`src/rtl/s298_bist_pkg.sv`:
```
// Shared types and constants for the s298 BIST controller: FSM states,
// LFSR/MISR geometry and the bit positions of the CUT response bus.
package s298_bist_pkg;

  typedef enum logic [2:0] {
    ST_IDLE  = 3'd0,
    ST_INIT  = 3'd1,
    ST_RUN   = 3'd2,
    ST_FLUSH = 3'd3,
    ST_DONE  = 3'd4
  } st_t;

  localparam int LFSR_W = 8;
  localparam logic [LFSR_W-1:0] LFSR_TAPS = 8'hB8;

  localparam int MISR_W = 16;
  localparam logic [MISR_W-1:0] MISR_POLY = 16'h1021;

  // CUT_RESP = {G66, G67, G117, G118, G132, G133}
  localparam int RESP_W    = 6;
  localparam int RESP_G133 = 0;
  localparam int RESP_G132 = 1;
  localparam int RESP_G118 = 2;
  localparam int RESP_G117 = 3;
  localparam int RESP_G67  = 4;
  localparam int RESP_G66  = 5;

  // Fibonacci step: shift left, feedback is the XOR of the tapped bits.
  function automatic logic [LFSR_W-1:0] lfsr_next(input logic [LFSR_W-1:0] s);
    return {s[LFSR_W-2:0], ^(s & LFSR_TAPS)};
  endfunction

endpackage

```
`src/rtl/s298_bist_ctrl_if.sv`:
```
// BIST controller bus: test control/status plus the CUT stimulus and response.
// slave = controller side, master = harness/CUT side.
interface s298_bist_ctrl_if;

  logic                              START;
  logic [s298_bist_pkg::RESP_W-1:0]  CUT_RESP;
  logic                              CUT_G0;
  logic                              CUT_G1;
  logic                              CUT_G2;
  logic                              BUSY;
  logic                              DONE;
  logic                              PASS;
  logic [s298_bist_pkg::MISR_W-1:0]  SIGNATURE;

  modport master (
    output START, CUT_RESP,
    input  CUT_G0, CUT_G1, CUT_G2, BUSY, DONE, PASS, SIGNATURE
  );

  modport slave (
    input  START, CUT_RESP,
    output CUT_G0, CUT_G1, CUT_G2, BUSY, DONE, PASS, SIGNATURE
  );

endinterface

```
`src/rtl/s298_misr.sv`:
```
// Multiple-input signature register, internal-XOR form; one cycle per capture.
// clr has priority over en; the register holds when neither is asserted.
module s298_misr #(
  parameter int            W    = 16,
  parameter logic [W-1:0]  POLY = W'(16'h1021)
) (
  input  logic         clk,
  input  logic         rst,
  input  logic         clr,
  input  logic         en,
  input  logic [W-1:0] din,
  output logic [W-1:0] sig
);

  logic [W-1:0] nxt;

  always_comb begin
    nxt = {sig[W-2:0], 1'b0} ^ (sig[W-1] ? POLY : '0) ^ din;
  end

  always_ff @(posedge clk or posedge rst) begin
    if (rst) begin
      sig <= '0;
    end else if (clr) begin
      sig <= '0;
    end else if (en) begin
      sig <= nxt;
    end
  end

endmodule

```
`src/rtl/s298_bist_ctrl.sv`:
```
// BIST controller for s298: LFSR stimulus on G0..G2, MISR compaction of the six
// CUT outputs, golden-signature compare. START is only honoured in IDLE/DONE.
module s298_bist_ctrl #(
  parameter int          PATTERN_COUNT = 255,
  parameter int          INIT_CYCLES   = 4,
  parameter logic [7:0]  LFSR_SEED     = 8'h01,
  parameter logic [15:0] GOLDEN_SIG    = 16'h0000
) (
  input  logic             CK,
  input  logic             RST,
  s298_bist_ctrl_if.slave  bus
);

  import s298_bist_pkg::*;

  localparam int CNT_MAX = (PATTERN_COUNT > INIT_CYCLES) ? PATTERN_COUNT : INIT_CYCLES;
  localparam int CNT_W   = $clog2(CNT_MAX + 1);

  localparam logic [CNT_W-1:0]  INIT_LOAD = CNT_W'(INIT_CYCLES - 1);
  localparam logic [CNT_W-1:0]  RUN_LOAD  = CNT_W'(PATTERN_COUNT - 1);
  localparam logic [LFSR_W-1:0] SEED      = (LFSR_SEED == '0) ? 8'h01 : LFSR_SEED;

  st_t               state;
  logic [LFSR_W-1:0] lfsr;
  logic [CNT_W-1:0]  cnt;
  logic              busy_q;
  logic              done_q;

  logic              start_ok;
  logic              misr_clr;
  logic              misr_en;
  logic [MISR_W-1:0] misr_din;
  logic [MISR_W-1:0] sig;
  logic              g0;
  logic              g1;
  logic              g2;

  assign start_ok = bus.START && ((state == ST_IDLE) || (state == ST_DONE));

  always_ff @(posedge CK or posedge RST) begin
    if (RST) begin
      state  <= ST_IDLE;
      lfsr   <= SEED;
      cnt    <= '0;
      busy_q <= 1'b0;
      done_q <= 1'b0;
    end else begin
      case (state)
        ST_IDLE, ST_DONE: begin
          if (bus.START) begin
            state  <= ST_INIT;
            lfsr   <= SEED;
            cnt    <= INIT_LOAD;
            busy_q <= 1'b1;
            done_q <= 1'b0;
          end
        end
        ST_INIT: begin
          if (cnt == '0) begin
            state <= ST_RUN;
            cnt   <= RUN_LOAD;
          end else begin
            cnt <= cnt - 1'b1;
          end
        end
        ST_RUN: begin
          lfsr <= lfsr_next(lfsr);
          if (cnt == '0) begin
            state <= ST_FLUSH;
            cnt   <= '0;
          end else begin
            cnt <= cnt - 1'b1;
          end
        end
        ST_FLUSH: begin
          state  <= ST_DONE;
          cnt    <= '0;
          busy_q <= 1'b0;
          done_q <= 1'b1;
        end
        default: begin
          state  <= ST_IDLE;
          cnt    <= '0;
          busy_q <= 1'b0;
          done_q <= 1'b0;
        end
      endcase
    end
  end

  // The CUT registers its outputs, so the response to pattern k arrives one
  // cycle later: skip the first RUN cycle and pick up the last one in FLUSH.
  assign misr_clr = start_ok;
  assign misr_en  = ((state == ST_RUN) && (cnt != RUN_LOAD)) || (state == ST_FLUSH);
  assign misr_din = {{(MISR_W - RESP_W){1'b0}}, bus.CUT_RESP};

  s298_misr #(
    .W    (MISR_W),
    .POLY (MISR_POLY)
  ) u_misr (
    .clk (CK),
    .rst (RST),
    .clr (misr_clr),
    .en  (misr_en),
    .din (misr_din),
    .sig (sig)
  );

  // G0 is the CUT's synchronous clear, so it stays asserted outside RUN/FLUSH.
  always_comb begin
    g0 = 1'b1;
    g1 = 1'b0;
    g2 = 1'b0;
    case (state)
      ST_RUN: begin
        g0 = &lfsr[2:0];
        g1 = lfsr[3];
        g2 = lfsr[4];
      end
      ST_FLUSH: begin
        g0 = 1'b0;
      end
      default: begin
        g0 = 1'b1;
      end
    endcase
  end

  assign bus.CUT_G0    = g0;
  assign bus.CUT_G1    = g1;
  assign bus.CUT_G2    = g2;
  assign bus.BUSY      = busy_q;
  assign bus.DONE      = done_q;
  assign bus.PASS      = done_q && (sig == GOLDEN_SIG);
  assign bus.SIGNATURE = sig;

endmodule

```
`src/flat_wrapper.sv`:
```
// flat-port wrapper written by rule: the top's interface ports become plain ports
module s298_bist_ctrl_flat import s298_bist_pkg::*;
#(
  parameter int          PATTERN_COUNT = 255,
  parameter int          INIT_CYCLES   = 4,
  parameter logic [7:0]  LFSR_SEED     = 8'h01,
  parameter logic [15:0] GOLDEN_SIG    = 16'h0000
)
  (CK, RST, bus_START, bus_CUT_RESP, bus_CUT_G0, bus_CUT_G1, bus_CUT_G2, bus_BUSY, bus_DONE, bus_PASS, bus_SIGNATURE);
  s298_bist_ctrl_if bus_i ();
  input  logic CK;
  input  logic RST;
  input wire logic [$bits(bus_i.START)-1:0] bus_START;
  input wire logic [$bits(bus_i.CUT_RESP)-1:0] bus_CUT_RESP;
  output wire logic [$bits(bus_i.CUT_G0)-1:0] bus_CUT_G0;
  output wire logic [$bits(bus_i.CUT_G1)-1:0] bus_CUT_G1;
  output wire logic [$bits(bus_i.CUT_G2)-1:0] bus_CUT_G2;
  output wire logic [$bits(bus_i.BUSY)-1:0] bus_BUSY;
  output wire logic [$bits(bus_i.DONE)-1:0] bus_DONE;
  output wire logic [$bits(bus_i.PASS)-1:0] bus_PASS;
  output wire logic [$bits(bus_i.SIGNATURE)-1:0] bus_SIGNATURE;
  assign bus_i.START = bus_START;
  assign bus_i.CUT_RESP = bus_CUT_RESP;
  assign bus_CUT_G0 = bus_i.CUT_G0;
  assign bus_CUT_G1 = bus_i.CUT_G1;
  assign bus_CUT_G2 = bus_i.CUT_G2;
  assign bus_BUSY = bus_i.BUSY;
  assign bus_DONE = bus_i.DONE;
  assign bus_PASS = bus_i.PASS;
  assign bus_SIGNATURE = bus_i.SIGNATURE;
  s298_bist_ctrl #(.PATTERN_COUNT(PATTERN_COUNT), .INIT_CYCLES(INIT_CYCLES), .LFSR_SEED(LFSR_SEED), .GOLDEN_SIG(GOLDEN_SIG)) u_core (.CK(CK), .RST(RST), .bus(bus_i));
endmodule
```
`config.mk`:
```
export PLATFORM = ihp-sg13g2
export DESIGN_NAME = s298_bist_ctrl_flat
export DESIGN_NICKNAME = d
export VERILOG_FILES = /design/src/rtl/s298_bist_pkg.sv /design/src/rtl/s298_bist_ctrl_if.sv /design/src/rtl/s298_misr.sv /design/src/rtl/s298_bist_ctrl.sv /design/src/flat_wrapper.sv
export SDC_FILE = /design/constraint.sdc
export NUM_CORES = 1
export LEC_CHECK = 0
export ABC_AREA = 1
export BUFFER_PORTS_ARGS = -buffer_cell sg13g2_buf_2
export CAP_MARGIN = 30
export CORE_MARGIN = 24
export CORE_UTILIZATION = 25
export DETAILED_ROUTE_END_ITERATION = 7
export PLACE_DENSITY = 0.51
export SLEW_MARGIN = 10
export SYNTH_ARGS = -nofsm -noshare
export SYNTH_HDL_FRONTEND = slang
export SYNTH_SLANG_ARGS = --single-unit
```
`constraint.sdc`:
```
create_clock -name CK -period 1.16 [get_ports CK]
set_input_delay 0.174 -clock CK [delete_from_list [all_inputs] [get_ports CK]]
set_output_delay 0.174 -clock CK [all_outputs]
set_load 0.1 [all_outputs]
```
Word-level counts from Yosys, hierarchy flattened
Cells that the tools add are included.
{"block": "classes", "mux": 20, "eq_ne": 8, "bitwise_logic": 3, "reduce_logical": 17, "add_sub_neg": 1}
{"op": "16-bit 2-to-1 mux", "n": 2}
{"op": "8-bit 2-to-1 mux", "n": 4}
{"op": "8-bit one-hot mux with 3 select lines", "n": 1}
{"op": "16-bit zero test", "n": 1}
{"op": "8-bit one-hot mux with 2 select lines", "n": 1}
{"op": "16-bit XOR", "n": 1}
{"op": "16-bit by 6-bit XOR with 16-bit output", "n": 1}
{"op": "13-bit 2-to-1 mux", "n": 1}
{"op": "3-bit one-hot mux with 4 select lines", "n": 1}
{"op": "3-bit 2-to-1 mux", "n": 3}
{"op": "8-bit zero test", "n": 1}
{"op": "8-bit inequality test (second input constant)", "n": 1}
{"op": "8-bit parity", "n": 1}
{"op": "8-bit by 1-bit subtractor with 8-bit output (second input constant)", "n": 1}
{"op": "3-bit by 2-bit equality test with 1-bit output (second input constant)", "n": 2}
{"op": "3-bit AND reduction", "n": 2}
{"op": "1-bit 2-to-1 mux", "n": 4}
{"op": "2-bit by 1-bit inequality test with 1-bit output (second input constant)", "n": 2}
{"op": "1-bit one-hot mux with 2 select lines", "n": 2}
{"op": "2-bit AND reduction", "n": 2}
{"op": "2-bit nonzero test", "n": 2}
{"op": "2-bit OR reduction", "n": 2}
{"op": "3-bit by 1-bit equality test with 1-bit output (second input constant)", "n": 1}
{"op": "3-bit equality test (second input constant)", "n": 1}
{"op": "other kinds (6)", "n": 9}
{"block": "totals", "reg_bits": 37}

Longest topological paths before layout
Gate-level depths: netlist of the first run.
{"block": "logic_depth", "ltp_word": 5, "depth_mapped": 8, "ltp_nobuf": 8}

Modules after synthesis
Synthesis of the first run repeated with hierarchy kept, for this count alone.
{"block": "hier_totals", "cells_unflattened": 232, "hier_area_um2": 3587.1}
{"module": "s298_bist_ctrl", "cells_each": 136, "area_per_inst_um2": 2053.9, "instances": 1}
{"module": "s298_misr", "cells_each": 96, "area_per_inst_um2": 1533.2, "instances": 1}

Worst setup path before layout of the first run
No wires, ideal clock.
{"block": "synth_path", "kind": "register to output", "from": "reg u_core.done_q, in the netlist u_core.bus.DONE", "to": "out bus_PASS", "arrival_time_ns": 1.991, "path_slack_ns": -1.005, "t_required_ns": 0.986, "path_stages_with_launch": 5, "n_path_buf": 0, "path_cell_list": "dfrbpq_1 inv_1 nor3_1 nand3_1 nor4_1"}
{"block": "synth_between", "elab_chain_cells": 1}
{"item": "start: declaration", "line": "s298_bist_ctrl.sv:27", "text": "logic done_q;"}
{"item": "start signal: assignment", "line": "s298_bist_ctrl.sv:46", "text": "done_q <= 1'b0;"}
{"item": "start signal: assignment", "line": "s298_bist_ctrl.sv:55", "text": "done_q <= 1'b0;"}
{"item": "start signal: assignment", "line": "s298_bist_ctrl.sv:79", "text": "done_q <= 1'b1;"}
{"item": "1-bit logical AND", "line": "s298_bist_ctrl.sv:134", "text": "assign bus.PASS = done_q && (sig == GOLDEN_SIG);"}
{"item": "end: declaration", "line": "flat_wrapper.sv:20", "text": "output wire logic [$bits(bus_i.PASS)-1:0] bus_PASS;"}
Every way passes these cells.

Worst setup path in the final report of the first run
{"block": "layout_path", "from": "reg u_core.u_misr.sig[8]", "to": "out bus_PASS"}
{"block": "layout_between", "elab_chain_cells": 2}
{"item": "start: declaration", "line": "s298_misr.sv:12", "text": "output logic [W-1:0] sig"}
{"item": "start signal: assignment", "line": "s298_misr.sv:27", "text": "sig <= nxt;"}
{"item": "16-bit zero test", "line": "s298_bist_ctrl.sv:134"}
{"item": "1-bit logical AND", "line": "s298_bist_ctrl.sv:134"}
Every way passes these cells.

==> results of run 1 <==
what timing repair did:
item                                    CTS  global route
resized for setup                         9             2
setup buffers                             4            18
hold buffers                              0             0
endpoints found under the setup margin    4            10
pin swaps                                 5             7
worst register-to-register path, stage delays in order (launching register included):
cell	delay (ns)
sg13g2_dfrbpq_2	0.20
sg13g2_buf_1	0.12
sg13g2_nor2_2	0.08
sg13g2_inv_1	0.06
sg13g2_nor2_2	0.08
sg13g2_buf_1	0.08
sg13g2_nor2_2	0.12
sg13g2_inv_1	0.10
sg13g2_o21ai_1	0.11
power groups by stage:
stage	clock (mW)	sequential (mW)	combinational [mW]
5_1_grt	0.719	2.42	2.01
3_5_place_dp	0	2.43	1.74
2_1_floorplan	0	2.95	0.818
6_report	0.645	2.39	1.85
4_1_cts	0.659	2.41	1.78
3_3_place_gp	0	2.43	1.75
area by class of cell:
| class | count | area [sq um] |
|---|---|---|
| sequential | 37 | 1843 |
| clock buffer | 13 | 159.7 |
| fill | 911 | 9016 |
| multi-input combinational | 144 | 1397 |
| inverter | 27 | 170.6 |
| clock inverter | 3 | 16.33 |
| timing repair buffer | 65 | 624.2 |
worst max-delay path by stage:
stage,slack (ns),endpoint,depth (start not counted)
2_1_floorplan,-0.29,bus_PASS,3
3_3_place_gp,0.12,bus_CUT_G0,5
3_5_place_dp,0.12,bus_PASS,4
4_1_cts,-0.07,bus_CUT_G0,5
5_1_grt,-0.13,bus_PASS,4
6_report,-0.01,bus_PASS,4
layer usage:
metal | up-vias | share of wire (%)
Metal5 | - | 0
Metal4 | 0 | 1.1
Metal3 | 16 | 44
Metal2 | 672 | 55
Metal1 | 872 | -
flip-flops by register name, indices dropped and copies added, names as in the netlist:
name / cells
u_core.bus.BUSY: 1
u_core.bus.DONE: 1
u_core.cnt: 8
u_core.u_misr.sig: 16
u_core.state: 3
u_core.lfsr: 8
metrics by stage:
step | cells | hold WS, ns | area [sq um] | total power, mW
after floorplan | 212 | 0.2576 | 3475 | 3.771
after global placement | 251 | 0.2850 | 3808 | 4.178
after detailed placement | 251 | 0.2773 | 3808 | 4.171
after CTS | 271 | 0.1616 | 4064 | 4.844
after global routing | 289 | 0.1584 | 4211 | 5.155
final | 289 | 0.1731 | 4211 | 4.883
cell families after synthesis:
family	after synthesis
simple gates	100
flops	37
xor+xnor	11
buf+inv	31
compound gates	33
synthesized netlist by cell type:
| master | n | area [sq um] |
|---|---|---|
| sg13g2_nor3_2 | 4 | 65.32 |
| sg13g2_buf_2 | 1 | 9.072 |
| sg13g2_buf_4 | 1 | 14.52 |
| sg13g2_dfrbpq_1 | 37 | 1813 |
| sg13g2_nand2_2 | 3 | 32.66 |
| sg13g2_inv_4 | 3 | 32.66 |
| sg13g2_nor4_1 | 3 | 32.66 |
| sg13g2_nand2b_1 | 2 | 18.14 |
| sg13g2_a21o_1 | 3 | 38.10 |
| sg13g2_inv_1 | 21 | 114.3 |
| sg13g2_buf_8 | 2 | 47.17 |
| sg13g2_nor3_1 | 1 | 9.072 |
| sg13g2_xnor2_1 | 2 | 29.03 |
| sg13g2_nor2_1 | 7 | 50.80 |
| sg13g2_nor2_2 | 4 | 43.55 |
| sg13g2_or4_1 | 1 | 14.52 |
| sg13g2_nand3_1 | 24 | 217.7 |
| sg13g2_inv_2 | 3 | 21.77 |
| sg13g2_nand2_1 | 39 | 283.0 |
| sg13g2_xor2_1 | 9 | 130.6 |
| sg13g2_nand4_1 | 2 | 21.77 |
| sg13g2_nand3b_1 | 1 | 12.70 |
| sg13g2_o21ai_1 | 18 | 163.3 |
| sg13g2_nor2b_1 | 9 | 81.65 |
| sg13g2_a21oi_1 | 12 | 108.9 |
==> results by group, run 1 <==
Yosys
  • Flops & latches, synth: 37
  • Count of warnings emitted by yosys: 1
  • Main combinational cell family by area after synthesis: simple AND/OR/NAND/NOR gates
  • Simple-Gate Fraction of Synth Area: 25.95%
  • Proportion of synthesized chip area in sequential cells: between 50 and 60%
  • Synthesized-area fraction occupied by ao, oa, aoi and oai cells: under 10%
  • Xor-xnor portion of the synthesized cell area: 4.688%
  • Syn Std Cell Area: 3406 sq um
  • Post-synthesis net count: between 200 and 250
  • Count of unique library cells instantiated by Yosys: 25
  • Share of cell area taken by muxes after synthesis: 0%
  • Syn avg cell area: about 16 sq um
  • Number of standard cells after synthesis: 212

STA
  • Peak Freq: around 850 MHz
  • Final worst-path cycle share: 101.3%
  • Worst setup skew after layout: roughly 0.011 ns
  • Setup TNS: -0.01453 ns
  • Count of final setup violators: 1
  • Final number of max-transition violations: 0
  • Final worst slack: -0.01453 ns
  • Number of max-fanout violations in the final report: 0
  • Final hold viol count: 0
  • Slew at the pin closest to its max-slew limit: 0.2216 ns
  • Max_slew headroom: between 90% and 100%
  • RSZ-0062 raised after global routing: yes
  • Final critical-path required period: 1.175 ns

Cells and area
  • Final design utilization: around a third
  • Commonest cells after routing, fill and taps aside: 38 x sg13g2_nand2_1, 33 x sg13g2_buf_1, 30 x sg13g2_buf_2
  • Count of nets after finishing: 293
  • Most common cell after layout, fill and taps aside: sg13g2_nand2_1
  • Area growth from synthesis to final layout: 23.65%
  • Share of post-route cells with drive strength above 1: a little under 30%
  • Diodes inserted: 0

Pwr
  • Areal power density over the cells: between 1000 and 1500 nW/um^2
  • Leakage component of the power: 576.9 nW
  • Internal Power: slightly above 3 mW
  • Worst supply voltage drop on vdd: roughly 8.6 mV
  • Switching component of the power: 1.791 mW
  • Net switching fraction of the power: about 37%
  • Combinational power share: about 38%
  • Power share of the sequential group: approximately 49%
  • Clock network power share: 13.2%

Detailed routing
  • Routed length on Metal3: around 3000 um
  • DRC viols: 0
  • DR vias: between 1500 and 2000
  • Metal4 WL post-DR: about 73 um
  • Wl on Metal2: 3723 um
  • Via/cell ratio: 5.398
  • Wirelength per Cell: between 20 and 25 um
  • First-iteration detailed-routing DRC count: 53
  • Post-route ant nets: 0
  • Total detailed-routing wirelength: between 6000 and 7000 um
  • Length of the first detailed-routing pass in iterations: 4

Floorplan
  • Core outline area: approximately 13000 sq um
  • Die Y-Extent: 164.7 um
  • Tap cells: 0
  • Starting utilization of the core area: between 20% and 30%
  • Row cnt: 30
  • Width of the die: about 160 um
  • Die Outline Area: between 20000 and 30000 sq um
  • Number of placed I/O pins: 31

Clocking
  • Max Buffers Root-to-Sink: 2
  • TritonCTS clock tree: done
  • Clock Root Buffer: sg13g2_buf_4
  • Clk pin slew, worst setup/hold paths: approximately 0.05 ns
  • H-tree level count: 3
  • Number of clock sinks: 37
  • Source-to-sink clock delay at the later pin of the worst-skew pair: between 0.2 and 0.25 ns
  • Clock buffer count from CTS: 9

Placement
  • Detail Placement HPWL: roughly 5000 um
  • IO buf count: 30
  • Routability Congestion: roughly 0.46
  • Minimum setup slack after placement: approximately 0.12 ns

GRT
  • Metal2 Track Usage GR: between 8 and 9%
  • Pin count of the biggest net entering global routing: 9
  • GRT busiest layer: Metal2
  • GR Layer Usage Metal4: 0%
  • GR Util Metal3: under 10%
  • Remaining global-route overflow: 0
  • Initial antenna violation count: 0
  • Wire length of the first global-routing pass: a little over 10000 um
  • Via count of the first global-routing pass: between 1500 and 2000
  • Total GRT Usage: 3.454%

Critical path
  • R2R Path End: u_core.lfsr[3]
  • Path type of the worst setup path: reg2out
  • R2R Path Start: u_core.state[0]
  • Maximum cell stage delay along the critical path: approximately 0.2 ns
  • Slowest stage cell on the critical path: sg13g2_dfrbpq_2
  • Flop-to-flop setup slack: about 0.08 ns
  • Sort of element at the end of the critical path: output port
  • Highest net fanout along the worst path: 3
  • Critical Path Start: u_core.u_misr.sig[8]
  • Cell mode on critical path: sg13g2_nor4_2
  • Required time at the worst-slack endpoint: approximately 0.99 ns
  • Depth of the most critical reg-to-reg path: 8
  • Arrival time reported for the critical path endpoint: 1.00 ns
  • Sort of element at the start of the critical path: register
  • Sequence of cells on the critical path: nor4_2, nand3_1, nor4_2, buf_8
  • Cell family with most CP delay: simple AND/OR/NAND/NOR gates
  • Count of buffer and inverter cells on the critical path: 1

Outcome
  • Outcome: finished with violations
  • Violations in the final reports: setup timing

Hold path
  • Number of cells traversed by the worst hold path: 3
  • Worst min path class: in2reg
  • Hold Path Origin: bus_START
  • Hold Path End: u_core.cnt[0]

Job
  • Number of maximum-capacitance violations: 0
Note: power is estimated with default switching activity, not from simulation.
==> inputs of run 2 (changes only) <==
--- a/config.mk
+++ b/config.mk
@@ -5,13 +5,12 @@
 export SDC_FILE = /design/constraint.sdc
 export NUM_CORES = 1
 export LEC_CHECK = 0
-export ABC_AREA = 1
-export BUFFER_PORTS_ARGS = -buffer_cell sg13g2_buf_2
 export CAP_MARGIN = 30
 export CORE_MARGIN = 24
-export CORE_UTILIZATION = 25
+export CORE_UTILIZATION = 35
 export DETAILED_ROUTE_END_ITERATION = 7
-export PLACE_DENSITY = 0.51
+export DONT_BUFFER_PORTS = 1
+export PLACE_DENSITY = 0.59
 export SLEW_MARGIN = 10
 export SYNTH_ARGS = -nofsm -noshare
 export SYNTH_HDL_FRONTEND = slang
==> results by group, run 2 <==
Cells and area
  • Final design utilization: 43.53% (+12 points)
  • Area growth from synthesis to final layout: 18.06%
  • Largest Register: u_core.u_misr.sig
  • Most common cell after layout, fill and taps aside: sg13g2_buf_1
  • Count of nets after finishing: 251 (-14%)
  • Flip-flop and latch area: 1843 sq um (unchanged)
  • Post-Layout Cell Count: 246 (-15%)
  • Area taken by multi-input logic gates: 1482 sq um (+6.1%)
  • Commonest cells after routing, fill and taps aside: 40 x sg13g2_buf_1, 20 x sg13g2_dfrbpq_1, 19 x sg13g2_and2_1
  • Share of post-route cells with drive strength above 1: 23.58% (-6.2 points)
  • Flip-flop count of the largest register after layout: 16 (unchanged)
  • Diodes inserted: 0 (unchanged)
  • Filler cell count: 586 (-36%)
  • Largest registers in the final layout: u_core.u_misr.sig x16, u_core.cnt x8, u_core.lfsr x8

Yosys
  • Syn Std Cell Area: 3446 sq um (+1.2%)
  • Count of unique library cells instantiated by Yosys: 30 (+20%)
  • Proportion of synthesized chip area in sequential cells: 52.61% (-0.61 points)
  • Syn avg cell area: 18.62 sq um (+16%)
  • Largest cells by area after synthesis: sg13g2_dfrbpq_1 53%, sg13g2_mux2_1 5.3%, sg13g2_and2_1 5.0%, sg13g2_mux2_2 3.5%, sg13g2_o21ai_1 3.2%
  • Post-synthesis net count: 194 (-12%)
  • Count of warnings emitted by yosys: 1 (unchanged)
  • Dominant register cell in the synthesized netlist: sg13g2_dfrbpq_1
  • Ranking of synthesized cells by instance count: 37 x sg13g2_dfrbpq_1, 19 x sg13g2_and2_1, 13 x sg13g2_inv_1, 12 x sg13g2_o21ai_1
  • Number of standard cells after synthesis: 185 (-13%)
  • Yosys top cell area share: 52.61% (-0.61 points)
  • Top-count cell post-synth: sg13g2_dfrbpq_1
  • Flops & latches, synth: 37 (unchanged)
  • Library cell with the largest summed area after synthesis: sg13g2_dfrbpq_1

Critical path
  • Path type of the worst setup path: reg2out
  • Required time at the worst-slack endpoint: 0.99 ns (about the same)
  • Sort of element at the end of the critical path: output port
  • Arrival time reported for the critical path endpoint: 1.08 ns (+0.08 ns)
  • Sort of element at the start of the critical path: register
  • Highest net fanout along the worst path: 4 (+1)

Job
  • Number of maximum-capacitance violations: 0 (unchanged)

STA
  • Worst hold-check slack: 0.04501 ns (-0.1281 ns)
  • Count of final setup violators: 1 (unchanged)
  • Slew at the pin closest to its max-slew limit: 0.4985 ns (+0.2769 ns)
  • Worst setup skew after layout: 0.009044 ns (-0.001797 ns)
  • Final number of max-transition violations: 0 (unchanged)
  • Final critical-path required period: 1.253 ns (+0.07865 ns)
  • Max_slew headroom: 80.12% (-11 points)
  • Number of max-fanout violations in the final report: 0 (unchanged)
  • RSZ-0062 raised after global routing: yes
  • Final worst slack: -0.09318 ns (-0.07865 ns)
  • Final hold viol count: 0 (unchanged)
  • Peak Freq: 798.0 MHz (-6.3%)
  • Final worst-path cycle share: 108.0% (+6.8 points)

Detailed routing
  • Length of the first detailed-routing pass in iterations: 4 (unchanged)
  • Wl on Metal2: 3530 um (-5.2%)
  • Wirelength per Cell: 25.72 um (+10%)
  • First-iteration detailed-routing DRC count: 74 (+40%)
  • Total detailed-routing wirelength: 6326 um (-6.0%)
  • DRC viols: 0 (unchanged)
  • Routed length on Metal3: 2736 um (-6.6%)
  • Metal4 WL post-DR: 58 um (-21%)
  • DR vias: 1436 (-7.9%)
  • Post-route ant nets: 0 (unchanged)
  • Via/cell ratio: 5.837 (+8.1%)

Floorplan
  • Row cnt: 25 (-17%)
  • Die Y-Extent: 147.2 um (-11%)
  • Width of the die: 147.2 um (-11%)
  • Number of placed I/O pins: 31 (unchanged)
  • Starting utilization of the core area: 36.87% (+11 points)
  • Tap cells: 0 (unchanged)
  • Core outline area: 9344 sq um (-29%)
  • Die Outline Area: 21670 sq um (-20%)

Pwr
  • Net switching fraction of the power: 35.14% (-1.5 points)
  • Worst supply voltage drop on vdd: 10.28 mV (+19%)
  • Internal Power: 3.357 mW (+8.6%)
  • Power share of the sequential group: 47.0% (-2.0 points)
  • Leakage component of the power: 347.5 nW (-40%)
  • Clock network power share: 12.2% (-1.0 points)
  • Areal power density over the cells: 1273 nW/um^2 (+9.8%)
  • Combinational power share: 40.8% (+3.0 points)
  • Post-route total power: 5.177 mW (+6.0%)
  • Switching component of the power: 1.819 mW (+1.6%)

GRT
  • Via count of the first global-routing pass: 1517 (-5.6%)
  • Total GRT Usage: 4.249% (+0.79 points)
  • Initial antenna violation count: 0 (unchanged)
  • GR Util Metal3: 6.656% (+0.93 points)
  • Remaining global-route overflow: 0 (unchanged)
  • Metal2 Track Usage GR: 10.81% (+2.4 points)
  • Pin count of the biggest net entering global routing: 9 (unchanged)
  • GR Layer Usage Metal4: 0% (unchanged)
  • GRT busiest layer: Metal2
  • Wire length of the first global-routing pass: 10050 um (-2.1%)

Clocking
  • Clock Root Buffer: sg13g2_buf_4
  • Source-to-sink clock delay at the later pin of the worst-skew pair: 0.23 ns (about the same)
  • H-tree level count: 3 (unchanged)
  • TritonCTS clock tree: done
  • Number of clock sinks: 37 (unchanged)
  • Clk pin slew, worst setup/hold paths: 0.04 ns (about the same)
  • Clock buffer count from CTS: 9 (unchanged)
  • Max Buffers Root-to-Sink: 2 (unchanged)

Hold path
  • Worst min path class: in2reg

Placement
  • Detail Placement HPWL: 4812 um (-3.4%)
  • Minimum setup slack after placement: 0.02672 ns (-0.09436 ns)
  • Routability Congestion: 0.4712 (+3.1%)
  • IO buf count: 0 (-100%)
  • Placed cell count: 226 (-10%)

Outcome
  • Violations in the final reports: setup timing
  • Outcome: finished with violations
==> run 2: final timing paths <==
kind	depth (start not counted)	slack, ns	end	start
hold / removal	1	0.05	u_core.u_misr.sig[12]	bus_START
setup / recovery	4	-0.09	bus_PASS	u_core.u_misr.sig[2]
setup reg to reg	5	0.03	u_core.u_misr.sig[6]	u_core.cnt[2]
max in group asynchronous	3	0.63	u_core.u_misr.sig[7]	RST
hold reg to reg	2	0.31	u_core.lfsr[6]	u_core.lfsr[6]
min in group asynchronous	1	0.24	u_core.lfsr[2]	RST
==> run 2: metal layers <==
| metal | share of wire (%) | vias up |
|---|---|---|
| Metal3 | 43 | 16 |
| Metal2 | 56 | 632 |
| Metal1 | - | 788 |
| Metal5 | 0 | - |
| Metal4 | 0.92 | 0 |
==> run 2: layout make-up <==
type	instances	area share, %
sequential	37	45.32
clock inverter	3	0.4014
multi-input combinational	127	36.44
inverter	13	1.784
clock buffer	12	3.747
timing repair buffer	54	12.31
==> run 2: cell families (layout without fill, tap and decap cells) <==
family / after synthesis / after routing / synth area share [%]
compound gates: 35 / 35 / 10.21
buf+inv: 21 / 82 / 5.740
simple gates: 62 / 62 / 16.80
mux: 16 / 16 / 8.742
flops: 37 / 37 / 52.61
xor+xnor: 14 / 14 / 5.898
==> run 2: metrics by stage <==
stage	cell area [sq um]	setup TNS (ns)
detailed placement	3837	0
global route	4068	-0.6211
floorplan	3516	-0.3346
CTS	4024	-0.1165
finish	4068	-0.09318
global placement	3837	0
==> run 2: power by group through the flow <==
| stage | Sequential (mW) | Combinational, mW | Clock, mW |
|---|---|---|---|
| floorplan | 2.88 | 1.21 | 0 |
| global placement | 2.46 | 2.03 | 0 |
| detailed placement | 2.46 | 2.03 | 0 |
| CTS | 2.45 | 2.07 | 0.650 |
| global route | 2.47 | 2.29 | 0.710 |
| finish | 2.43 | 2.11 | 0.634 |
==> run 2: timing repair <==
item / in CTS / in global routing
pin swaps: 3 / 2
setup buffers: 0 / 6
resized for setup: 5 / 3
hold buffers: 0 / 0
setup endpoints to repair: 4 / 20
==> run 2: worst max-delay path, stage by stage, from the launching register on <==
cell and delay [ns]:
sg13g2_dfrbpq_2 0.21, sg13g2_nor4_2 0.15, sg13g2_nand4_1 0.18, sg13g2_nor4_2 0.16
sg13g2_buf_8 0.15
==> inputs of run 3 (changes only) <==
--- a/config.mk
+++ b/config.mk
@@ -5,13 +5,15 @@
 export SDC_FILE = /design/constraint.sdc
 export NUM_CORES = 1
 export LEC_CHECK = 0
+export BUFFER_PORTS_ARGS = -buffer_cell sg13g2_buf_2
 export CAP_MARGIN = 30
 export CORE_MARGIN = 24
 export CORE_UTILIZATION = 35
 export DETAILED_ROUTE_END_ITERATION = 7
-export DONT_BUFFER_PORTS = 1
-export PLACE_DENSITY = 0.59
+export PLACE_DENSITY = 0.63
+export SKIP_CTS_REPAIR_TIMING = 1
 export SLEW_MARGIN = 10
 export SYNTH_ARGS = -nofsm -noshare
 export SYNTH_HDL_FRONTEND = slang
+export SYNTH_HIERARCHICAL = 1
 export SYNTH_SLANG_ARGS = --single-unit
==> results by group, run 3 <==
Outcome
  • Outcome: finished with violations
  • Violations in the final reports: setup timing

Detailed routing
  • Routed length on Metal3: 3124 um (+14%)
  • Wl on Metal2: 3753 um (+6.3%)
  • Wirelength per Cell: 23.72 um (-7.8%)
  • DR vias: 1658 (+15%)
  • Via/cell ratio: 5.659 (-3.1%)
  • Metal4 WL post-DR: 71 um (+22%)
  • DRC viols: 0 (unchanged)
  • First-iteration detailed-routing DRC count: 96 (+30%)
  • Total detailed-routing wirelength: 6949 um (+9.8%)
  • Length of the first detailed-routing pass in iterations: 4 (unchanged)
  • Post-route ant nets: 0 (unchanged)

STA
  • Final hold viol count: 0 (unchanged)
  • Final worst slack: -0.06200 ns (+0.03118 ns)
  • Final worst-path cycle share: 105.3% (-2.7 points)
  • Peak Freq: 818.3 MHz (+2.6%)
  • Worst setup skew after layout: 0.008152 ns (-0.0008914 ns)
  • Setup TNS: -0.06200 ns (+0.03118 ns)
  • Final critical-path required period: 1.222 ns (-0.03118 ns)
  • Final number of max-transition violations: 0 (unchanged)
  • Slew at the pin closest to its max-slew limit: 0.3593 ns (-0.1392 ns)
  • Max_slew headroom: 85.67% (+5.6 points)
  • RSZ-0062 raised after global routing: yes
  • Number of max-fanout violations in the final report: 0 (unchanged)
  • Count of final setup violators: 1 (unchanged)

Floorplan
  • Width of the die: 150.0 um (+1.9%)
  • Die Outline Area: 22510 sq um (+3.8%)
  • Number of placed I/O pins: 31 (unchanged)
  • Starting utilization of the core area: 36.43% (-0.44 points)
  • Row cnt: 26 (+4.0%)
  • Die Y-Extent: 150.0 um (+1.9%)
  • Tap cells: 0 (unchanged)
  • Core outline area: 10000 sq um (+7.0%)

Cells and area
  • Area growth from synthesis to final layout: 23.51%
  • Final design utilization: 44.99% (+1.5 points)
  • Diodes inserted: 0 (unchanged)
  • Largest registers in the final layout: u_core/u_misr/sig x16, u_core/cnt x8, u_core/lfsr x8
  • Most common cell after layout, fill and taps aside: sg13g2_nor2_1
  • Post-Layout Cell Count: 293 (+19%)
  • Count of nets after finishing: 297 (+18%)
  • Commonest cells after routing, fill and taps aside: 36 x sg13g2_nor2_1, 33 x sg13g2_buf_2, 25 x sg13g2_buf_1
  • Largest Register: u_core/u_misr/sig
  • Flip-flop count of the largest register after layout: 16 (unchanged)
  • Share of post-route cells with drive strength above 1: 29.35% (+5.8 points)

Pwr
  • Leakage component of the power: 366.5 nW (+5.5%)
  • Clock network power share: 11.6% (-0.6 points)
  • Areal power density over the cells: 1229 nW/um^2 (-3.4%)
  • Internal Power: 3.424 mW (+2.0%)
  • Net switching fraction of the power: 38.10% (+3.0 points)
  • Switching component of the power: 2.107 mW (+16%)
  • Combinational power share: 41.3% (+0.5 points)
  • Worst supply voltage drop on vdd: 11.26 mV (+9.5%)
  • Power share of the sequential group: 47.0% (about the same)

Yosys
  • Main combinational cell family by area after synthesis: simple AND/OR/NAND/NOR gates
  • Synthesized-area fraction occupied by ao, oa, aoi and oai cells: 6.665% (-3.5 points)
  • Yosys top cell area share: 49.76% (-2.9 points)
  • Syn avg cell area: 16.95 sq um (-9.0%)
  • Flops & latches, synth: 37 (unchanged)
  • Largest cells by area after synthesis: sg13g2_dfrbpq_1 50%, sg13g2_nor2_1 7.4%, sg13g2_xor2_1 6.4%, sg13g2_nor3_1 4.5%, sg13g2_xnor2_1 3.2%
  • Proportion of synthesized chip area in sequential cells: 49.76% (-2.9 points)
  • Xor-xnor portion of the synthesized cell area: 9.563% (+3.7 points)
  • Syn Std Cell Area: 3643 sq um (+5.7%)
  • Count of unique library cells instantiated by Yosys: 33 (+10%)
  • Ranking of synthesized cells by instance count: 37 x sg13g2_dfrbpq_1, 37 x sg13g2_nor2_1, 18 x sg13g2_nor3_1, 16 x sg13g2_xor2_1, 14 x sg13g2_inv_1
  • Library cell with the largest summed area after synthesis: sg13g2_dfrbpq_1
  • Simple-Gate Fraction of Synth Area: 25.30% (+8.5 points)
  • Dominant register cell in the synthesized netlist: sg13g2_dfrbpq_1
  • Count of warnings emitted by yosys: 5 (+4)
  • Number of standard cells after synthesis: 215 (+16%)
  • Share of cell area taken by muxes after synthesis: 0.4981% (-8.2 points)

GRT
  • Total GRT Usage: 4.310% (+0.062 points)
  • Via count of the first global-routing pass: 1722 (+14%)
  • Initial antenna violation count: 0 (unchanged)
  • Remaining global-route overflow: 0 (unchanged)
  • Pin count of the biggest net entering global routing: 9 (unchanged)
  • Wire length of the first global-routing pass: 10710 um (+6.6%)

Clocking
  • Clock buffer count from CTS: 9 (unchanged)
  • Source-to-sink clock delay at the later pin of the worst-skew pair: 0.23 ns (about the same)
  • H-tree level count: 3 (unchanged)
  • Clock Root Buffer: sg13g2_buf_4
  • Number of clock sinks: 37 (unchanged)
  • Clk pin slew, worst setup/hold paths: 0.04 ns (about the same)
  • TritonCTS clock tree: done
  • Max Buffers Root-to-Sink: 2 (unchanged)

Placement
  • Minimum setup slack after placement: 0.04907 ns (+0.02236 ns)
  • Routability Congestion: 0.4686 (-0.55%)
  • Placed cell count: 265 (+17%)
  • IO buf count: 30 (+30)
  • Detail Placement HPWL: 5045 um (+4.8%)

Critical path
  • Depth of the most critical reg-to-reg path: 6 (+1)
  • Path type of the worst setup path: reg2out
  • Sort of element at the start of the critical path: register
  • Arrival time reported for the critical path endpoint: 1.05 ns (-0.03 ns)
  • Sort of element at the end of the critical path: output port
  • Highest net fanout along the worst path: 3 (-1)
  • Required time at the worst-slack endpoint: 0.99 ns (about the same)

Hold path
  • Worst min path class: in2reg
  • Number of cells traversed by the worst hold path: 4 (+3)

Job
  • Number of maximum-capacitance violations: 0 (unchanged)
## run 3: worst max-delay path, cell delays in order (launching register included)
cell             delay (ns)
sg13g2_dfrbpq_2        0.20
sg13g2_nor4_2          0.18
sg13g2_nand4_1         0.15
sg13g2_nor4_2          0.14
sg13g2_buf_8           0.15
## run 3: path summary, 6_finish.rpt
check                                     startpoint                    to  slack (ns)
worst max-delay path            u_core/u_misr/sig[0]              bus_PASS       -0.06
worst max register to register       u_core/state[0]        u_core/lfsr[0]        0.09
max in group asynchronous                        RST  u_core/u_misr/sig[6]        0.64
worst min register to register       u_core/bus.BUSY       u_core/bus.BUSY        0.30
worst min-delay path                 bus_CUT_RESP[2]  u_core/u_misr/sig[2]        0.18
min in group asynchronous                        RST       u_core/state[2]        0.28
## run 3: area by class of cell
| cell class | instances | area [sq um] |
|---|---|---|
| clock buffers | 13 | 159.7 |
| fillers | 621 | 5501 |
| flip-flops and latches | 37 | 1847 |
| repair buffers | 64 | 713.1 |
| multi-input cells | 151 | 1597 |
| inverters | 15 | 94.35 |
| tie cells | 10 | 72.58 |
| clock inverters | 3 | 16.33 |
## run 3: metal layers
layer   up-vias  track usage (%)  part of all wire, %
Metal5        -                0                    0
Metal4        0                0                  1.0
Metal3       15            6.939                   45
Metal2      751            10.73                   54
Metal1      892                -                    -
## run 3: cells by family after synthesis
logic type,after synthesis
compound gates,24
simple gates,102
flops,37
other cells,1
buf+inv,26
xor+xnor,24
mux,1
## run 3: power groups by stage
stage               Combinational, mW  Sequential (mW)  Clock, mW
finish                           2.29             2.60      0.644
global route                     2.46             2.64      0.710
CTS                              2.16             2.60      0.657
detailed placement               2.14             2.62          0
global placement                 2.13             2.61          0
floorplan                        1.05             3.27          0
## run 3: metrics by stage
stage / power, mW / hold WS, ns / cell area, sq um
global route: 5.809 / 0.1825 / 4500
finish: 5.531 / 0.1815 / 4500
CTS: 5.414 / 0.1715 / 4329
detailed placement: 4.761 / 0.2924 / 4153
floorplan: 4.319 / 0.2797 / 3767
global placement: 4.742 / 0.2934 / 4153
